$ cat config.mk
export PLATFORM = ihp-sg13g2
export DESIGN_NAME = spi_acl_core
export DESIGN_NICKNAME = d
export VERILOG_FILES = /design/src/rtl/spi_acl_pkg.sv /design/src/rtl/spi_acl_engine.sv /design/src/rtl/spi_acl_core.sv
export SDC_FILE = /design/constraint.sdc
export NUM_CORES = 1
export LEC_CHECK = 0
export BUFFER_PORTS_ARGS = -buffer_cell sg13g2_buf_2
export CAP_MARGIN = 0
export CORE_MARGIN = 22
export CORE_UTILIZATION = 40
export DETAILED_ROUTE_END_ITERATION = 10
export GPL_ROUTABILITY_DRIVEN = 0
export HOLD_SLACK_MARGIN = 0.05
export PLACE_DENSITY_LB_ADDON = 0.3
export SYNTH_ARGS = -nofsm -noshare
export SYNTH_HDL_FRONTEND = slang
export SYNTH_SLANG_ARGS = --single-unit
$ cat constraint.sdc
create_clock -name clk -period 3.5 [get_ports clk]
set_clock_uncertainty 0.1 [all_clocks]
set_input_delay 0.875 -clock clk [delete_from_list [all_inputs] [get_ports clk]]
set_output_delay 0.875 -clock clk [all_outputs]
set_load 0.05 [all_outputs]
$ cat src/rtl/spi_acl_pkg.sv
// Shared definitions for the accelerometer SPI slot core: register offsets,
// ctrl bit positions and the transfer FSM state encoding.
package spi_acl_pkg;

  localparam logic [4:0] REG_STATUS = 5'd0;
  localparam logic [4:0] REG_SS     = 5'd2;
  localparam logic [4:0] REG_CTRL   = 5'd3;
  localparam logic [4:0] REG_DATA   = 5'd4;

  localparam int CTRL_CPHA_BIT = 16;
  localparam int CTRL_CPOL_BIT = 17;
  localparam int CTRL_LOOP_BIT = 18;

  typedef enum logic [1:0] {
    IDLE     = 2'd0,
    CPHA_DLY = 2'd1,
    P0       = 2'd2,
    P1       = 2'd3
  } spi_state_e;

endpackage

$ cat src/rtl/spi_acl_engine.sv
// SPI byte engine: divider, transfer FSM and shift registers. A start pulse
// is only accepted in IDLE; rx_byte and ready update together at the end.
module spi_acl_engine
  import spi_acl_pkg::*;
(
  input  logic        clk,
  input  logic        rst_n,
  input  logic        start,
  input  logic [7:0]  tx_byte,
  input  logic [15:0] dvsr,
  input  logic        cpol,
  input  logic        cpha,
  input  logic        miso,
  output logic        ready,
  output logic [7:0]  rx_byte,
  output logic        sclk,
  output logic        mosi,
  output spi_state_e  state
);

  logic [15:0] c;
  logic [2:0]  n;
  logic [7:0]  so;
  logic [7:0]  si;
  logic        phase_end;

  assign phase_end = (c == dvsr);
  // so is only touched on start/shift, so mosi naturally holds in IDLE.
  assign mosi = so[7];

  always_ff @(posedge clk or negedge rst_n) begin
    if (!rst_n) begin
      state   <= IDLE;
      ready   <= 1'b1;
      rx_byte <= 8'h00;
      sclk    <= 1'b0;
      so      <= 8'h00;
      si      <= 8'h00;
      c       <= 16'd0;
      n       <= 3'd0;
    end else begin
      case (state)
        IDLE: begin
          // The delay phase and a cpha=0 P0 both sit at the idle level.
          sclk <= cpol;
          if (start) begin
            so    <= tx_byte;
            n     <= 3'd0;
            c     <= 16'd0;
            ready <= 1'b0;
            state <= cpha ? CPHA_DLY : P0;
          end
        end
        CPHA_DLY: begin
          if (phase_end) begin
            c     <= 16'd0;
            sclk  <= cpol ^ cpha;
            state <= P0;
          end else begin
            c <= c + 16'd1;
          end
        end
        P0: begin
          if (phase_end) begin
            c     <= 16'd0;
            si    <= {si[6:0], miso};
            sclk  <= ~(cpol ^ cpha);
            state <= P1;
          end else begin
            c <= c + 16'd1;
          end
        end
        P1: begin
          if (phase_end) begin
            c <= 16'd0;
            if (n == 3'd7) begin
              rx_byte <= si;
              ready   <= 1'b1;
              sclk    <= cpol;
              state   <= IDLE;
            end else begin
              so    <= {so[6:0], 1'b0};
              n     <= n + 3'd1;
              sclk  <= cpol ^ cpha;
              state <= P0;
            end
          end else begin
            c <= c + 16'd1;
          end
        end
        default: state <= IDLE;
      endcase
    end
  end

endmodule

$ cat src/rtl/spi_acl_core.sv
// MMIO slot wrapper for the accelerometer SPI: register file and read mux.
// Define SPI_LOOPBACK_EN to add ctrl bit 18, routing spi_mosi back as MISO.
module spi_acl_core
  import spi_acl_pkg::*;
#(
  parameter int          S        = 1,
  parameter logic [15:0] DVSR_RST = 16'd49
) (
  input  logic         clk,
  input  logic         reset_n,
  input  logic         cs,
  input  logic         read,
  input  logic         write,
  input  logic [4:0]   addr,
  input  logic [31:0]  wr_data,
  output logic [31:0]  rd_data,
  output logic         spi_sclk,
  output logic         spi_mosi,
  input  logic         spi_miso,
  output logic [S-1:0] spi_ss_n
);

  logic         wr_en;
  logic [S-1:0] ss_n_reg;
  logic [15:0]  dvsr;
  logic         cpol;
  logic         cpha;
  logic         ready;
  logic [7:0]   rx_byte;
  logic         miso_src;
  logic         unused_ok;
  spi_state_e   eng_state;

  assign wr_en    = cs & write;
  assign spi_ss_n = ss_n_reg;

`ifdef SPI_LOOPBACK_EN
  logic loop;

  always_ff @(posedge clk or negedge reset_n) begin
    if (!reset_n) begin
      loop <= 1'b0;
    end else if (wr_en && addr == REG_CTRL) begin
      loop <= wr_data[CTRL_LOOP_BIT];
    end
  end

  assign miso_src  = loop ? spi_mosi : spi_miso;
  assign unused_ok = ^{read, wr_data[31:19], eng_state};
`else
  assign miso_src  = spi_miso;
  assign unused_ok = ^{read, wr_data[31:18], eng_state};
`endif

  always_ff @(posedge clk or negedge reset_n) begin
    if (!reset_n) begin
      ss_n_reg <= '1;
      dvsr     <= DVSR_RST;
      cpol     <= 1'b0;
      cpha     <= 1'b0;
    end else if (wr_en) begin
      if (addr == REG_SS) begin
        ss_n_reg <= wr_data[S-1:0];
      end
      if (addr == REG_CTRL) begin
        dvsr <= wr_data[15:0];
        cpha <= wr_data[CTRL_CPHA_BIT];
        cpol <= wr_data[CTRL_CPOL_BIT];
      end
    end
  end

  assign rd_data = (addr == REG_STATUS) ? {23'b0, ready, rx_byte} : 32'h0;

  spi_acl_engine u_engine (
    .clk     (clk),
    .rst_n   (reset_n),
    .start   (wr_en && addr == REG_DATA),
    .tx_byte (wr_data[7:0]),
    .dvsr    (dvsr),
    .cpol    (cpol),
    .cpha    (cpha),
    .miso    (miso_src),
    .ready   (ready),
    .rx_byte (rx_byte),
    .sclk    (spi_sclk),
    .mosi    (spi_mosi),
    .state   (eng_state)
  );

endmodule

## Word level (Yosys, flattened, before mapping)

Index checks and enable logic that the tools add are counted.

| storage, ports and cells | value |
|---|---|
| register bits after elaboration | 66 |
| input bits | 43 |
| output and inout bits | 35 |
| logic and storage cells | 72 |

| cells by class | value |
|---|---|
| $add $sub $neg | 2 |
| equal/unequal tests | 14 |
| mux-type cells | 28 |
| bitwise gates (word level) | 3 |
| reduce and logical (&&, ||, !) cells | 13 |

Operators with widths:

| operator | number |
|---|---|
| 2-to-1 mux 16 bit | 2 |
| one-hot mux 16 bit (2 select lines) | 1 |
| 2-to-1 mux 8 bit | 3 |
| adder 16 x 1 -> 16 bit (second input constant) | 1 |
| == test 16 bit | 1 |
| one-hot mux 8 bit (2 select lines) | 1 |
| 2-to-1 mux 2 bit | 6 |
| AND reduction 4 bit | 3 |
| == test 5 x 2 -> 1 bit (second input constant) | 2 |
| inequality test 2 x 1 -> 1 bit (second input constant) | 5 |
| 2-to-1 mux 3 bit | 3 |
| 2-to-1 mux 9 bit | 1 |
| one-hot mux 2 bit (4 select lines) | 1 |
| 2-to-1 mux 1 bit | 7 |
| one-hot mux 3 bit (2 select lines) | 1 |
| AND reduction 2 bit | 3 |
| AND reduction 3 bit | 2 |
| == test 5 x 3 -> 1 bit (second input constant) | 1 |
| logical NOT 5 bit | 1 |
| == test 2 bit (second input constant) | 2 |
| one-hot mux 1 bit (4 select lines) | 1 |
| adder 3 x 1 -> 3 bit (second input constant) | 1 |
| == test 3 bit (second input constant) | 1 |
| OR reduction 3 bit | 1 |
| other kinds (9) | 9 |

## Longest topological paths before layout

Gate-level depths: netlist (run 1).

| logic depth | value |
|---|---|
| depth in word-level cells | 4 |
| mapped depth | 8 |
| depth with buffers taken out | 5 |

## Cells and area by module

Synthesis (run 1) repeated with hierarchy kept, for this count alone.

| unflattened totals | value |
|---|---|
| cells, all modules | 298 |
| area total of the unflattened synthesis | 6018.4 um^2 |

Modules (own cells, without submodules):

| module | times used | cells an instance | area each (um^2) | sequential area each (um^2) |
|---|---|---|---|---|
| spi_acl_engine | 1 | 210 | 4269.3 | 2302.5 |
| spi_acl_core | 1 | 88 | 1749.1 | 930.8 |

## Least setup slack after synthesis (run 1)

No wires, ideal clock.

| timing | value |
|---|---|
| path type | input -> output |
| from | input addr[0] |
| to | output rd_data[8] |
| data arrival time | 1746 ps |
| data required time | 2525 ps |
| setup slack | 779 ps |
| stages | 3 |
| buffers on the path | 0 |
| cell sequence | nor4_1 nor2b_1 nor2b_1 |

| on the way | value |
|---|---|
| longest elaborated chain between the ends | 2 |

RTL lines:

| item | RTL line | text |
|---|---|---|
| from (decl) | spi_acl_core.sv:14 | `input logic [4:0] addr,` |
| logical NOT 5 bit | spi_acl_core.sv:73 | `assign rd_data = (addr == REG_STATUS) ? {23'b0, ready, rx_byte} : 32'h0;` |
| 2-to-1 mux 9 bit | spi_acl_core.sv:73 |  |
| to (decl) | spi_acl_core.sv:16 | `output logic [31:0] rd_data,` |

Every way passes these cells.

## Final worst setup path (run 1)

| timing | value |
|---|---|
| from | input addr[0] |
| to | output rd_data[0] |

Same word-level chain as after synthesis.

==> results of run 1 <==
-- through the flow --
step	total power [mW]	utilization (%)	hold WS, ns	std cells	setup WS (ns)
after floorplan	1.565	-	0.1719	366	0.7786
after global placement	1.645	44.05	0.1864	392	0.7506
after detailed placement	1.657	44.05	0.1937	392	0.6976
after CTS	2.246	47.16	0.2031	423	0.6958
after global routing	2.327	47.16	0.2188	423	0.5804
final	2.230	47.16	0.2013	423	0.7053
-- worst min path at each step --
stage                               from             end  slack (ns)  cells after the start
after floorplan           u_engine.so[0]  u_engine.so[0]        0.17                      2
after global placement           dvsr[0]         dvsr[0]        0.19                      2
after detailed placement         dvsr[4]         dvsr[4]        0.19                      2
after CTS                        dvsr[4]         dvsr[4]        0.20                      2
after global routing             dvsr[5]         dvsr[5]        0.22                      2
final                            dvsr[4]         dvsr[4]        0.20                      2
-- final cells by class --
class	instances	area share [%]
clock buffer	17	5.526
clock inverter	14	1.074
inverter	8	0.6140
multi-input combinational	228	36.99
sequential	66	45.59
tie	23	2.354
timing repair buffer	67	7.854
-- registers in the layout (all words and copies together), names as in the netlist, 2 cells and up --
name	flops
u_engine.si	8
u_engine.so	8
u_engine.n	3
u_engine.c	16
u_engine.rx_byte	8
u_engine.state	2
dvsr	16
-- power groups by stage --
stage	Sequential [mW]	Clock, mW	Combinational (mW)
global placement	1.32	0	0.326
CTS	1.31	0.595	0.336
detailed placement	1.32	0	0.333
floorplan	1.29	0	0.273
finish	1.31	0.581	0.336
global route	1.33	0.626	0.372
-- cells by family (layout without fill, tap and decap cells) --
kind of cell | after synthesis | after routing | share of synthesized area, %
xor+xnor | 18 | 18 | 4.197
flops | 66 | 66 | 51.94
compound gates | 24 | 24 | 3.641
other cells | 1 | 23 | 0.1166
mux | 47 | 47 | 13.70
simple gates | 139 | 139 | 20.61
buf+inv | 49 | 106 | 5.800
-- worst reg2reg max path, stage by stage, from the launching register on --
cell,delay (ns)
sg13g2_dfrbpq_1,0.24
sg13g2_xor2_1,0.13
sg13g2_nor4_1,0.21
sg13g2_nand4_1,0.40
sg13g2_buf_1,0.23
sg13g2_buf_1,0.17
sg13g2_buf_1,0.19
sg13g2_nand2_1,0.15
sg13g2_mux2_1,0.19
-- cell usage in the layout, fill, tap and decap left out, drive strengths merged, types with 8 or more instances in the layout --
cell type / n
nand2: 36
nor4: 8
inv: 22
buf: 84
nor3: 13
nand4: 18
o21ai: 15
dfrbpq: 66
tielo: 23
and2: 13
nand3: 25
mux2: 47
xor2: 14
-- layer usage --
layer   track usage, %  vias to the layer above
Metal1               -                     1362
Metal2           13.58                     1166
Metal3           9.208                       51
Metal4          0.1436                        0
Metal5               0                        -
==> summary.md, run 1 <==
No sink is reached through more buffers than the 2 on the longest clock path. The most used flip-flop cell after synthesis was sg13g2_dfrbpq_1. Yosys attributes the largest share of cell area to sg13g2_dfrbpq_1 52%, sg13g2_mux2_1 14%, sg13g2_buf_1 4.2%. In this run, synthesis produced a sequential element count of 66. The run gives 28 as the distinct cell type count of the synthesized netlist. Once the clock tree was built, the setup fixing pass inserted 0 buffers. The logs give 872 for the number of fill cells in the layout and 6624 sq um for the standard cell area after detailed placement. The floorplan has 32 rows. The number of endpoints with negative hold slack in the final report was 0; the longest individual stage delay on the worst path was 0.26 ns. The run gives 58.9% as the sequential group share of total power.

The areal power density over the cells was 314.5 nW/um^2; the starting utilization of the core area was 41.40%. The most prevalent standard cell on the critical path was sg13g2_buf_2. Setup repair after global routing left no endpoint under its margin. The run gives 1 as the number of warnings printed during yosys synthesis. Uppermost signal routing layer after detailed routing: Metal4.

The synthesized area per cell works out to 18.10 sq um. The startpoint of the worst setup timing path is addr[0]. Sequential cells were found to cover 51.94% of the synthesized design area. The analysis attributes to net switching a power of 0.5145 mW. At the pin with the least slew margin, the transition time is 0.6141 ns.

The total via count in the routed design came out at 2579. The tools report the final max-slew violation count as 0. TritonCTS built the clock tree. The cell at the root of the clock tree is sg13g2_buf_4. The worst supply voltage drop on vdd came out at 5401 uV.

In this run the remaining antenna-violating nets after routing total 0. End of the worst register-to-register path: u_engine.sclk. Net switching is 23.07% of the power. The initial antenna violation count was 0. Critical path's top delay family: simple AND/OR/NAND/NOR gates. For the number of antenna diodes, the log shows 0. Total number of H-tree levels: 4. The first global-routing pass estimated 17.84 mm of wire. The layout-stage area growth over the synthesis result works out to 13.93%. The critical path ends at rd_data[0]. Summing all non-filler instances in the final layout gives an area of 7092 sq um. The clock network is responsible for 26.1% of the overall power. The critical path depth was 6. In the final timing run, aggregate negative setup slack is 0 ns.

The checks that failed: fanout limit. The remaining max-slew budget at the tightest pin is 75.51%, and the final routed wire length divided by cell count is 26.79 um. The tools report the post-detailed-placement half-perimeter wirelength as 8.460 mm. Sort of element at the start of the critical path: an input pin. The first TritonRoute pass finished after 4 iterations. The slowest stage of the critical path is the sg13g2_nor4_1 cell. The insertion delay to the later sink of the worst-skew pair was 0.33 ns. The final layout contains 454 nets.

The pin count of the biggest net entering global routing was 17. Traced cell by cell, the critical path runs through buf_2 -> nor4_1 -> nor2b_1 -> buf_1 -> and2_1 -> buf_2. The tools report the wire length on Metal2 as 5.708 mm.

The logs give 1 for the max-fanout violation count and 17 for the total clock buffers created by CTS. CTS saw 66 sinks. The worst setup path is captured at an output port. The critical path contains buffers and inverters numbering 3 combined.

The post-route clock period utilization is 79.85%, and the global-route usage over all layers is 5.610%. The synthesized design spends more area on one cell type than any other, namely sg13g2_dfrbpq_1. In this run the critical register-to-register path is launched from u_engine.c[1].

Data on the critical path is required at its endpoint by 2.52 ns. The count of cells resized by post-cts repair was 0; the register-to-register setup slack was 1.37 ns. The tools report the remaining design rule violation count as 0.

The multi-input combinational cells in the finished layout cover a total of 2624 sq um. For the detailed router's first-iteration violation count, the log shows 119. In this run the vertical extent of the chip is 168.8 um. The path class of the tightest hold or removal check is flip-flop to flip-flop.

The core region is 15040 sq um. Average vias per placed instance: 6.097. After technology mapping, the gate count stands at 344. The amount of wire on Metal4 after detailed routing is 275 um, and the internal portion of total power is 1.715 mW. The run gives 3233 sq um as the storage element area. The power share of the combinational group is 15.1%.

The overall overflow remaining after global route is 0. The worst register-to-register path has a depth of 8. The floorplan step defined a die boundary enclosing 28480 sq um. In this run the horizontal extent of the chip is 168.8 um. The share of the synthesized area in the top cell type came out at 51.94%.

Counting I/O delays and the setup requirement, the final critical path takes 2.795 ns. The worst endpoint data arrival time came out at 1.82 ns. Static timing analysis puts the maximum clock frequency at 0.3578 GHz. Setup violations remaining at the end of the flow were counted as 0.

Across the run, the number of max-cap violations was 0. The post-route netlist has 13.48% of its cells at a drive strength greater than 1. During I/O placement, the number of pins put on the boundary was 78.

By count the netlist is led by 66 x sg13g2_dfrbpq_1, 47 x sg13g2_mux2_1, 36 x sg13g2_buf_1, 36 x sg13g2_nand2_1, 25 x sg13g2_nand3_1. Summed over all cells, the static leakage comes to 535.0 nW. Tap insertion was completed with 0 tapcells.

The flow ran to the end, but the final reports show violations. The peak fanout along the critical path is 8, and the synthesized area is 6225 sq um. Number of global-route vias before repair: 2719. For this block, the routed nets add up to 11.33 mm of wire. Yosys instantiated no cell more often than sg13g2_dfrbpq_1. The class of the most critical setup path is input pin to output port. After clock tree synthesis, the flow added hold-fix buffers numbering 0.

Detailed routing placed a total of 5.349 mm of wire on Metal3. Clock-pin slew was measured on the worst setup and hold paths at 0.03 ns. The number of port buffers is 39.
No activity file was read; power rests on OpenSTA's default activity.
==> run 2: changes to the inputs <==
--- a/config.mk
+++ b/config.mk
@@ -5,6 +5,7 @@
 export SDC_FILE = /design/constraint.sdc
 export NUM_CORES = 1
 export LEC_CHECK = 0
+export ABC_AREA = 1
 export BUFFER_PORTS_ARGS = -buffer_cell sg13g2_buf_2
 export CAP_MARGIN = 0
 export CORE_MARGIN = 22
==> constraint.sdc (replaced) <==
create_clock -name clk -period 2.73 [get_ports clk]
set_clock_uncertainty 0.1 [all_clocks]
set_input_delay 0.6825 -clock clk [delete_from_list [all_inputs] [get_ports clk]]
set_output_delay 0.6825 -clock clk [all_outputs]
set_load 0.05 [all_outputs]
==> summary.md, run 2 <==
Among all flip-flop cells after synthesis, the most frequent one is sg13g2_dfrbpq_1. The global-route wire length before repair is 17.38 mm, and the post-route clock period utilization is 79.99%. The max-fanout violation count is 1.

The run finished, with violations left. The first routing iteration left 117 violations. The total setup buffers inserted after CTS is 0.

Synthesis produced a netlist whose cell count is 397. The fraction of layout instances using a drive strength above 1 was 21.41%; the number of warnings printed during yosys synthesis was 1. The peak fanout along the critical path is 8. The worst-margin pin slew came out at 0.3179 ns. The critical path in this run is classified as input pin to output port. After floorplanning, the core was sized to cover 15630 sq um. The number of core rows was 33. The startpoint identified for the worst hold timing path is u_engine.si[6].

The tools report the wire length on Metal2 as 6.324 mm. Entering global routing, the biggest net connects 17 pins. In the global route stage, overall resource usage came out at 5.395%. The launch point of the worst reg-to-reg path is u_engine.c[12].

Type of element capturing the critical path: an output port. In this run the register-to-register setup slack is 1.01 ns. The worst supply voltage drop on vdd is 3625 uV. The cell depth of the worst hold path came out at 2. Sequential elements use 51.27% of the synthesized area. The most frequent cell after synthesis was sg13g2_dfrbpq_1. Leading cell type in the layout, fill and taps excluded: sg13g2_dfrbpq_1. Die area: 28750 sq um. The share of the synthesized area in the top cell type works out to 51.27%. For the initial antenna violation count, the log shows 0. By area, the combinational part of the netlist is dominated by simple AND/OR/NAND/NOR gates.

78 I/O pins were placed. The run gives 111 um as the amount of wire on Metal4 after detailed routing. The count of cells resized by post-cts repair was 0; the clock period minus final worst setup slack was 2.184 ns. The synthesized area per cell works out to 15.89 sq um. For the worst flop-to-flop path, the logic depth is 11. Setup violations remaining at the end of the flow were counted as 0.

After synthesis the netlist holds a flip-flop and latch count of 66. For this run, design rule violations remaining after detail routing come to 0. The layout-stage area growth over the synthesis result was 13.98%; the starting utilization of the core area was 40.36%.

The number of global-route vias before repair was 2780. Once placement finished, the instance area stood at 6721 sq um. Clock-pin slew was measured on the worst setup and hold paths at 0.03 ns. The synthesized netlist devotes 27.42% of its cell area to simple gates. The insertion delay to the later sink of the worst-skew pair was 0.33 ns.

The sort of element at the start of the critical path is an input pin. The tools report the end of the worst register-to-register path as u_engine.so[1]. Across the whole layout, storage elements account for 3233 sq um.

Wires add up to 10.98 mm. The tools report the number of buffers added to fix hold violations after cts as 0. The worst path required time was 1.95 ns; the die width was 169.6 um. The run gives 2591 sq um as the area of the multi-input gates. Sorting the synthesized cells by how often they occur yields 66 x sg13g2_dfrbpq_1, 45 x sg13g2_nand2_1, 33 x sg13g2_nor2_1. The number of optimization iterations in the first detailed-route pass is 4.

Number of port buffers: 39. Compound-gate portion of the synthesized area: 6.989%. The tools report the final instance area as 7189 sq um. The number of antenna diodes in the final layout is 0. Adding up every negative setup slack in the final design gives 0 ns. In this run the static leakage power is 562.0 nW.

The H-tree was split into 4 levels. The number of max-capacitance violations reported came out at 0. The tools report the final max-slew violation count as 0. Counting the fill cells in the layout gives 935. The tightest min-delay check is of the flip-flop to flip-flop type. Clock tree synthesis found a total of 66 sinks. The leading area contributor after synthesis is sg13g2_dfrbpq_1. The worst endpoint data arrival time was 1.40 ns; the die extent in y was 169.6 um. After synthesis the cells add up to 6307 sq um. Sorting the synthesized cells by area gives the leading types as sg13g2_dfrbpq_1 51%, sg13g2_nand2_1 5.2%, sg13g2_o21ai_1 3.9%. Using the TritonRoute via totals, the vias-per-cell ratio works out to 5.495. TritonCTS built the clock tree. In this run, distinct cell masters in the synthesized netlist total 32.

The final reports fail on fanout limit. Remaining antenna violation count after routing: 0. Measured against its own limit, the worst slew margin works out to 87.32%. The final layout contains 512 nets.

Leaving out fill and tap cells, the most frequent cells in the layout are 66 x sg13g2_dfrbpq_1, 45 x sg13g2_nand2_1, 43 x sg13g2_inv_1, 39 x sg13g2_buf_2, 33 x sg13g2_nor2_1. Setup repair after global routing left no endpoint under its margin. The worst hold margin came out at 0.1906 ns.

The total via count in the routed design was 2643; the areal power density over the cells was 373.8 nW/um^2. Detailed routing placed a total of 4.539 mm of wire on Metal3. The largest registers in the layout are dvsr: 16 flops, u_engine.c: 16 flops.

Dividing the detail-routed wire length by the instance count gives 22.82 um. Overall power consumption after layout is estimated at 2.687 mW. The portion of synthesized area spent on multiplexers is 3.452%. Summed over all nets, the half-perimeter wirelength after detailed placement is 8.634 mm. The worst-case hold path end point was u_engine.si[6].

Based on the critical path, the design can be clocked at up to 0.4579 GHz. The number of endpoints with negative hold slack in the final report is 0. The buffer levels on the longest clock path is 2.

In this run the top signal layer used is Metal4. Tap insertion was completed with 0 tapcells. The post-synthesis xor/xnor area fraction was 3.222%.

Clock tree synthesis inserted a total of 17 buffers. Cell at the root of the clock tree: sg13g2_buf_4. The total overflow left after global routing is 0.
==> run 2: worst max-delay path by stage <==
stage	depth (start not counted)	end	slack [ns]	start
global placement	7	rd_data[7]	0.55	addr[0]
global route	7	rd_data[1]	0.46	addr[0]
floorplan	5	rd_data[0]	0.58	addr[0]
detailed placement	7	rd_data[1]	0.53	addr[0]
finish	7	rd_data[4]	0.55	addr[0]
CTS	7	rd_data[4]	0.53	addr[0]
==> run 2: metal layers <==
layer   vias up  GRT usage (%)
Metal1     1448              -
Metal2     1168          13.72
Metal3       27          8.475
Metal4        0              0
Metal5        -              0
==> run 2: through the flow <==
step | worst slack, ns | instances | utilization (%)
floorplan | 0.5770 | 419 | -
global placement | 0.5453 | 450 | 43.00
detailed placement | 0.5340 | 450 | 43.00
CTS | 0.5325 | 481 | 46.00
global route | 0.4610 | 481 | 46.00
finish | 0.5462 | 481 | 46.00
==> run 2: cells by family (layout without fill, tap and decap cells) <==
group / Yosys count / count (layout)
XOR/XNOR: 14 / 14
buffers and inverters: 67 / 129
AND/OR/NAND/NOR: 190 / 190
AO/OA/AOI/OAI: 47 / 47
flip-flops: 66 / 66
multiplexers: 12 / 12
other: 1 / 23
==> run 2: layout make-up <==
type | instances | share of cell area, %
Sequential cell | 66 | 44.98
Multi-Input combinational cell | 263 | 36.04
Timing Repair Buffer | 65 | 7.547
Clock buffer | 17 | 5.452
Inverter | 33 | 2.600
Tie cell | 23 | 2.322
Clock inverter | 14 | 1.060
==> run 2: power breakdown <==
| part | switching (mW) | total [mW] | internal, mW |
|---|---|---|---|
| combinational | 0.256 | 0.424 | 0.168 |
| sequential | 0.0640 | 1.52 | 1.46 |
| clock | 0.283 | 0.740 | 0.457 |
==> run 2: critical path: stages <==
cell,delay [ns]
sg13g2_buf_2,0.07
sg13g2_nor2_2,0.07
sg13g2_nand2_2,0.08
sg13g2_or2_1,0.12
sg13g2_buf_1,0.15
sg13g2_nor2b_1,0.08
sg13g2_buf_2,0.16
==> run 3: changes to the inputs <==
--- a/config.mk
+++ b/config.mk
@@ -5,7 +5,7 @@
 export SDC_FILE = /design/constraint.sdc
 export NUM_CORES = 1
 export LEC_CHECK = 0
-export ABC_AREA = 1
+export ABC_AREA = 0
 export BUFFER_PORTS_ARGS = -buffer_cell sg13g2_buf_2
 export CAP_MARGIN = 0
 export CORE_MARGIN = 22
==> constraint.sdc (replaced) <==
create_clock -name clk -period 1.8 [get_ports clk]
set_clock_uncertainty 0.1 [all_clocks]
set_input_delay 0.45 -clock clk [delete_from_list [all_inputs] [get_ports clk]]
set_output_delay 0.45 -clock clk [all_outputs]
set_load 0.05 [all_outputs]
==> summary.md, run 3 (synthesized netlist as in run 1, its figures left out) <==
The max-fanout violation count is 1, and the layout-stage area growth over the synthesis result is 16.90%. The tools report the initial antenna violation count as 0. The number of nets at the end of the flow was 468. Buffers inserted to repair hold after CTS numbered 0. The number of optimization iterations in the first detailed-route pass is 4.

The startpoint identified for the worst hold timing path is wr_data[5]. The run gives 0 as the remaining antenna violation count after routing. The path with the worst hold slack has its endpoint at dvsr[5]. Counting stages on the worst path, the most repeated cell is sg13g2_buf_2.

The average vias per placed instance is 5.975. Across the run, the number of max-cap violations was 0. Headroom to the max-slew limit came out at 84.00%. The post-route clock period utilization works out to 94.19%. The share of total power dissipated in sequential elements is 58.7%. The type of element capturing the critical path is an output port.

The logs give 11.44 mm for the total detailed-routing wirelength and 0 for the number of antenna diodes. The initial utilization of the core area, before any placement, comes to 41.40%. The worst setup path is of the input pin to output port kind. The smallest clock period supported by the final layout is computed as 1.695 ns. STA classifies the critical path startpoint as an input pin.

The critical path goes through buf_2 -> nor4_2 -> nor2b_2 -> buf_8 -> and2_1 -> buf_2. The internal portion of total power came out at 3.343 mW. The checks that failed: fanout limit. In the final routing, the length of wire on Metal2 measures 6.087 mm. The areal power density over the cells is 599.7 nW/um^2. At the worst endpoint, the arrival time is 1.15 ns.

The cell depth of the worst hold path was 2. The floorplan step defined a die boundary enclosing 28480 sq um. The worst reg-to-reg path cell count came out at 8.

In the routed design, unresolved DRC markers number 0. The number of global-route vias before repair was 2780; the final routed wire length divided by cell count was 26.18 um. The critical path's top delay family is simple AND/OR/NAND/NOR gates. Number of well-tap cells placed: 0.

Setup violations remaining at the end of the flow were counted as 0. The logs give 0.5898 GHz for the maximum frequency from static timing analysis and 18.09 mm for the global-route wire length before repair. The number of endpoints with negative hold slack in the final report was 0. TritonCTS built the clock tree. After routing, the total negative slack on setup checks comes to 0 ns. The number of buffers and inverters on the critical path is 3.

After global routing the overflow that remains totals 0. The count of cells resized by post-cts repair is 0, and the peak fanout along the critical path is 8. The run gives 0.15 ns as the register-to-register setup slack. The end of the worst register-to-register path is u_engine.c[6].

Detailed routing inserted a total of 2611 vias. The longest individual stage delay on the worst path was 0.16 ns. I/O pin total: 78. The tools report the total clock buffers created by CTS as 17.

The tools report the launch point of the worst reg-to-reg path as u_engine.c[10]. After filler insertion, the fill cell instance count of the layout stands at 862. The slowest stage of the critical path belongs to the cell sg13g2_nor2b_2. Setup repair after global routing left no endpoint under its margin.

The tools report the total setup buffers inserted after CTS as 0. Summed over all nets, the switching power comes to 1.021 mW. The logs give 5.711% for the global-route usage over all layers and 102 for the detailed router's first-iteration violation count. IR analysis of the VDD net gives a maximum drop of 17160 uV.

The run finished, with violations left. Summed over all cells, the static leakage comes to 526.7 nW. In the final layout, flip-flops and latches occupy 3233 sq um.

The largest registers in the layout are dvsr: 16 flops, u_engine.c: 16 flops. The clock passes through at most 2 buffers. Of the cells placed in the final design, the portion with a size suffix greater than 1 is 15.79%.

Measured along the x axis, the die boundary spans 168.8 um. The insertion delay to the later sink of the worst-skew pair was 0.33 ns; the proportion of power drawn by the clock network was 25.9%. Clock-pin slew was measured on the worst setup and hold paths at 0.03 ns. The run gives 17 as the pin count of the biggest net entering global routing. The post-detailed-placement half-perimeter wirelength is 8.765 mm, and the worst path required time is 1.25 ns. Net switching is 23.39% of the power. The final max-slew violation count is 0, and the area of the core region is 15040 sq um.

The length of routed Metal3 wiring came out at 5.215 mm. The routed design uses 136 um of Metal4 wire. Leaving out fill and tap cells, the most frequent cells in the layout are 66 x sg13g2_dfrbpq_1, 47 x sg13g2_mux2_1, 43 x sg13g2_buf_2, 36 x sg13g2_nand2_1, 34 x sg13g2_buf_1. From bottom edge to top edge, the die measures 168.8 um.

Worst-margin pin slew: 0.4011 ns. Summing all multi-input logic gate instances after layout gives 2653 sq um. Leaving out fill and tap cells, the most frequent cell in the layout is sg13g2_dfrbpq_1. CTS built an H-tree with a depth of 4.

The startpoint of the worst setup timing path is addr[0]. The number of port buffers is 39. The worst hold path belongs to the class input pin to flip-flop.

Clock tree synthesis selected as its root buffer the cell sg13g2_buf_4. CTS saw 66 sinks. Final instance area: 7278 sq um. Of the total power, combinational logic draws 15.4%.

The standard cell area after detailed placement came out at 6784 sq um. Row generation in the floorplan step produced 32 rows.
run 3: final cells by class:
class	instances	area share (%)
Inverter	8	0.5984
Clock buffer	17	5.385
Tie cell	23	2.294
Clock inverter	14	1.047
Timing Repair Buffer	81	9.798
Multi-Input combinational cell	228	36.45
Sequential cell	66	44.43
run 3: how the worst max path moves through the flow:
stage | to | cells past startpoint | slack, ns
2_1_floorplan | rd_data[8] | 3 | 0.05
3_3_place_gp | rd_data[7] | 6 | 0.03
3_5_place_dp | rd_data[6] | 6 | 0.004
4_1_cts | rd_data[6] | 6 | 0.004
5_1_grt | rd_data[2] | 6 | 0.05
6_report | rd_data[1] | 6 | 0.10
run 3: per-stage QoR:
stage | utilization [%] | hold WS, ns | cells | setup WS (ns) | power [mW]
6_report | 48.40 | 0.1652 | 437 | 0.1046 | 4.365
5_1_grt | 48.40 | 0.1366 | 437 | 0.05288 | 4.561
4_1_cts | 48.23 | 0.1478 | 437 | 0.003816 | 4.380
3_5_place_dp | 45.11 | 0.1935 | 406 | 0.004094 | 3.236
3_3_place_gp | 45.07 | 0.1877 | 405 | 0.02620 | 3.203
2_1_floorplan | - | 0.1719 | 366 | 0.04858 | 3.043
run 3: power groups by stage:
stage                     sequential, mW  combinational [mW]  clock [mW]
after floorplan                     2.51               0.532           0
after detailed placement            2.58               0.657           0
final                               2.56               0.671        1.13
after global routing                2.59               0.742        1.22
after global placement              2.57               0.635           0
after CTS                           2.56               0.662        1.16
run 3: layer usage:
layer	vias up	global-route usage [%]	part of all wire (%)
Metal1	1386	-	-
Metal2	1190	14.03	53
Metal3	35	9.330	46
Metal4	0	0	1.2
Metal5	-	0	0
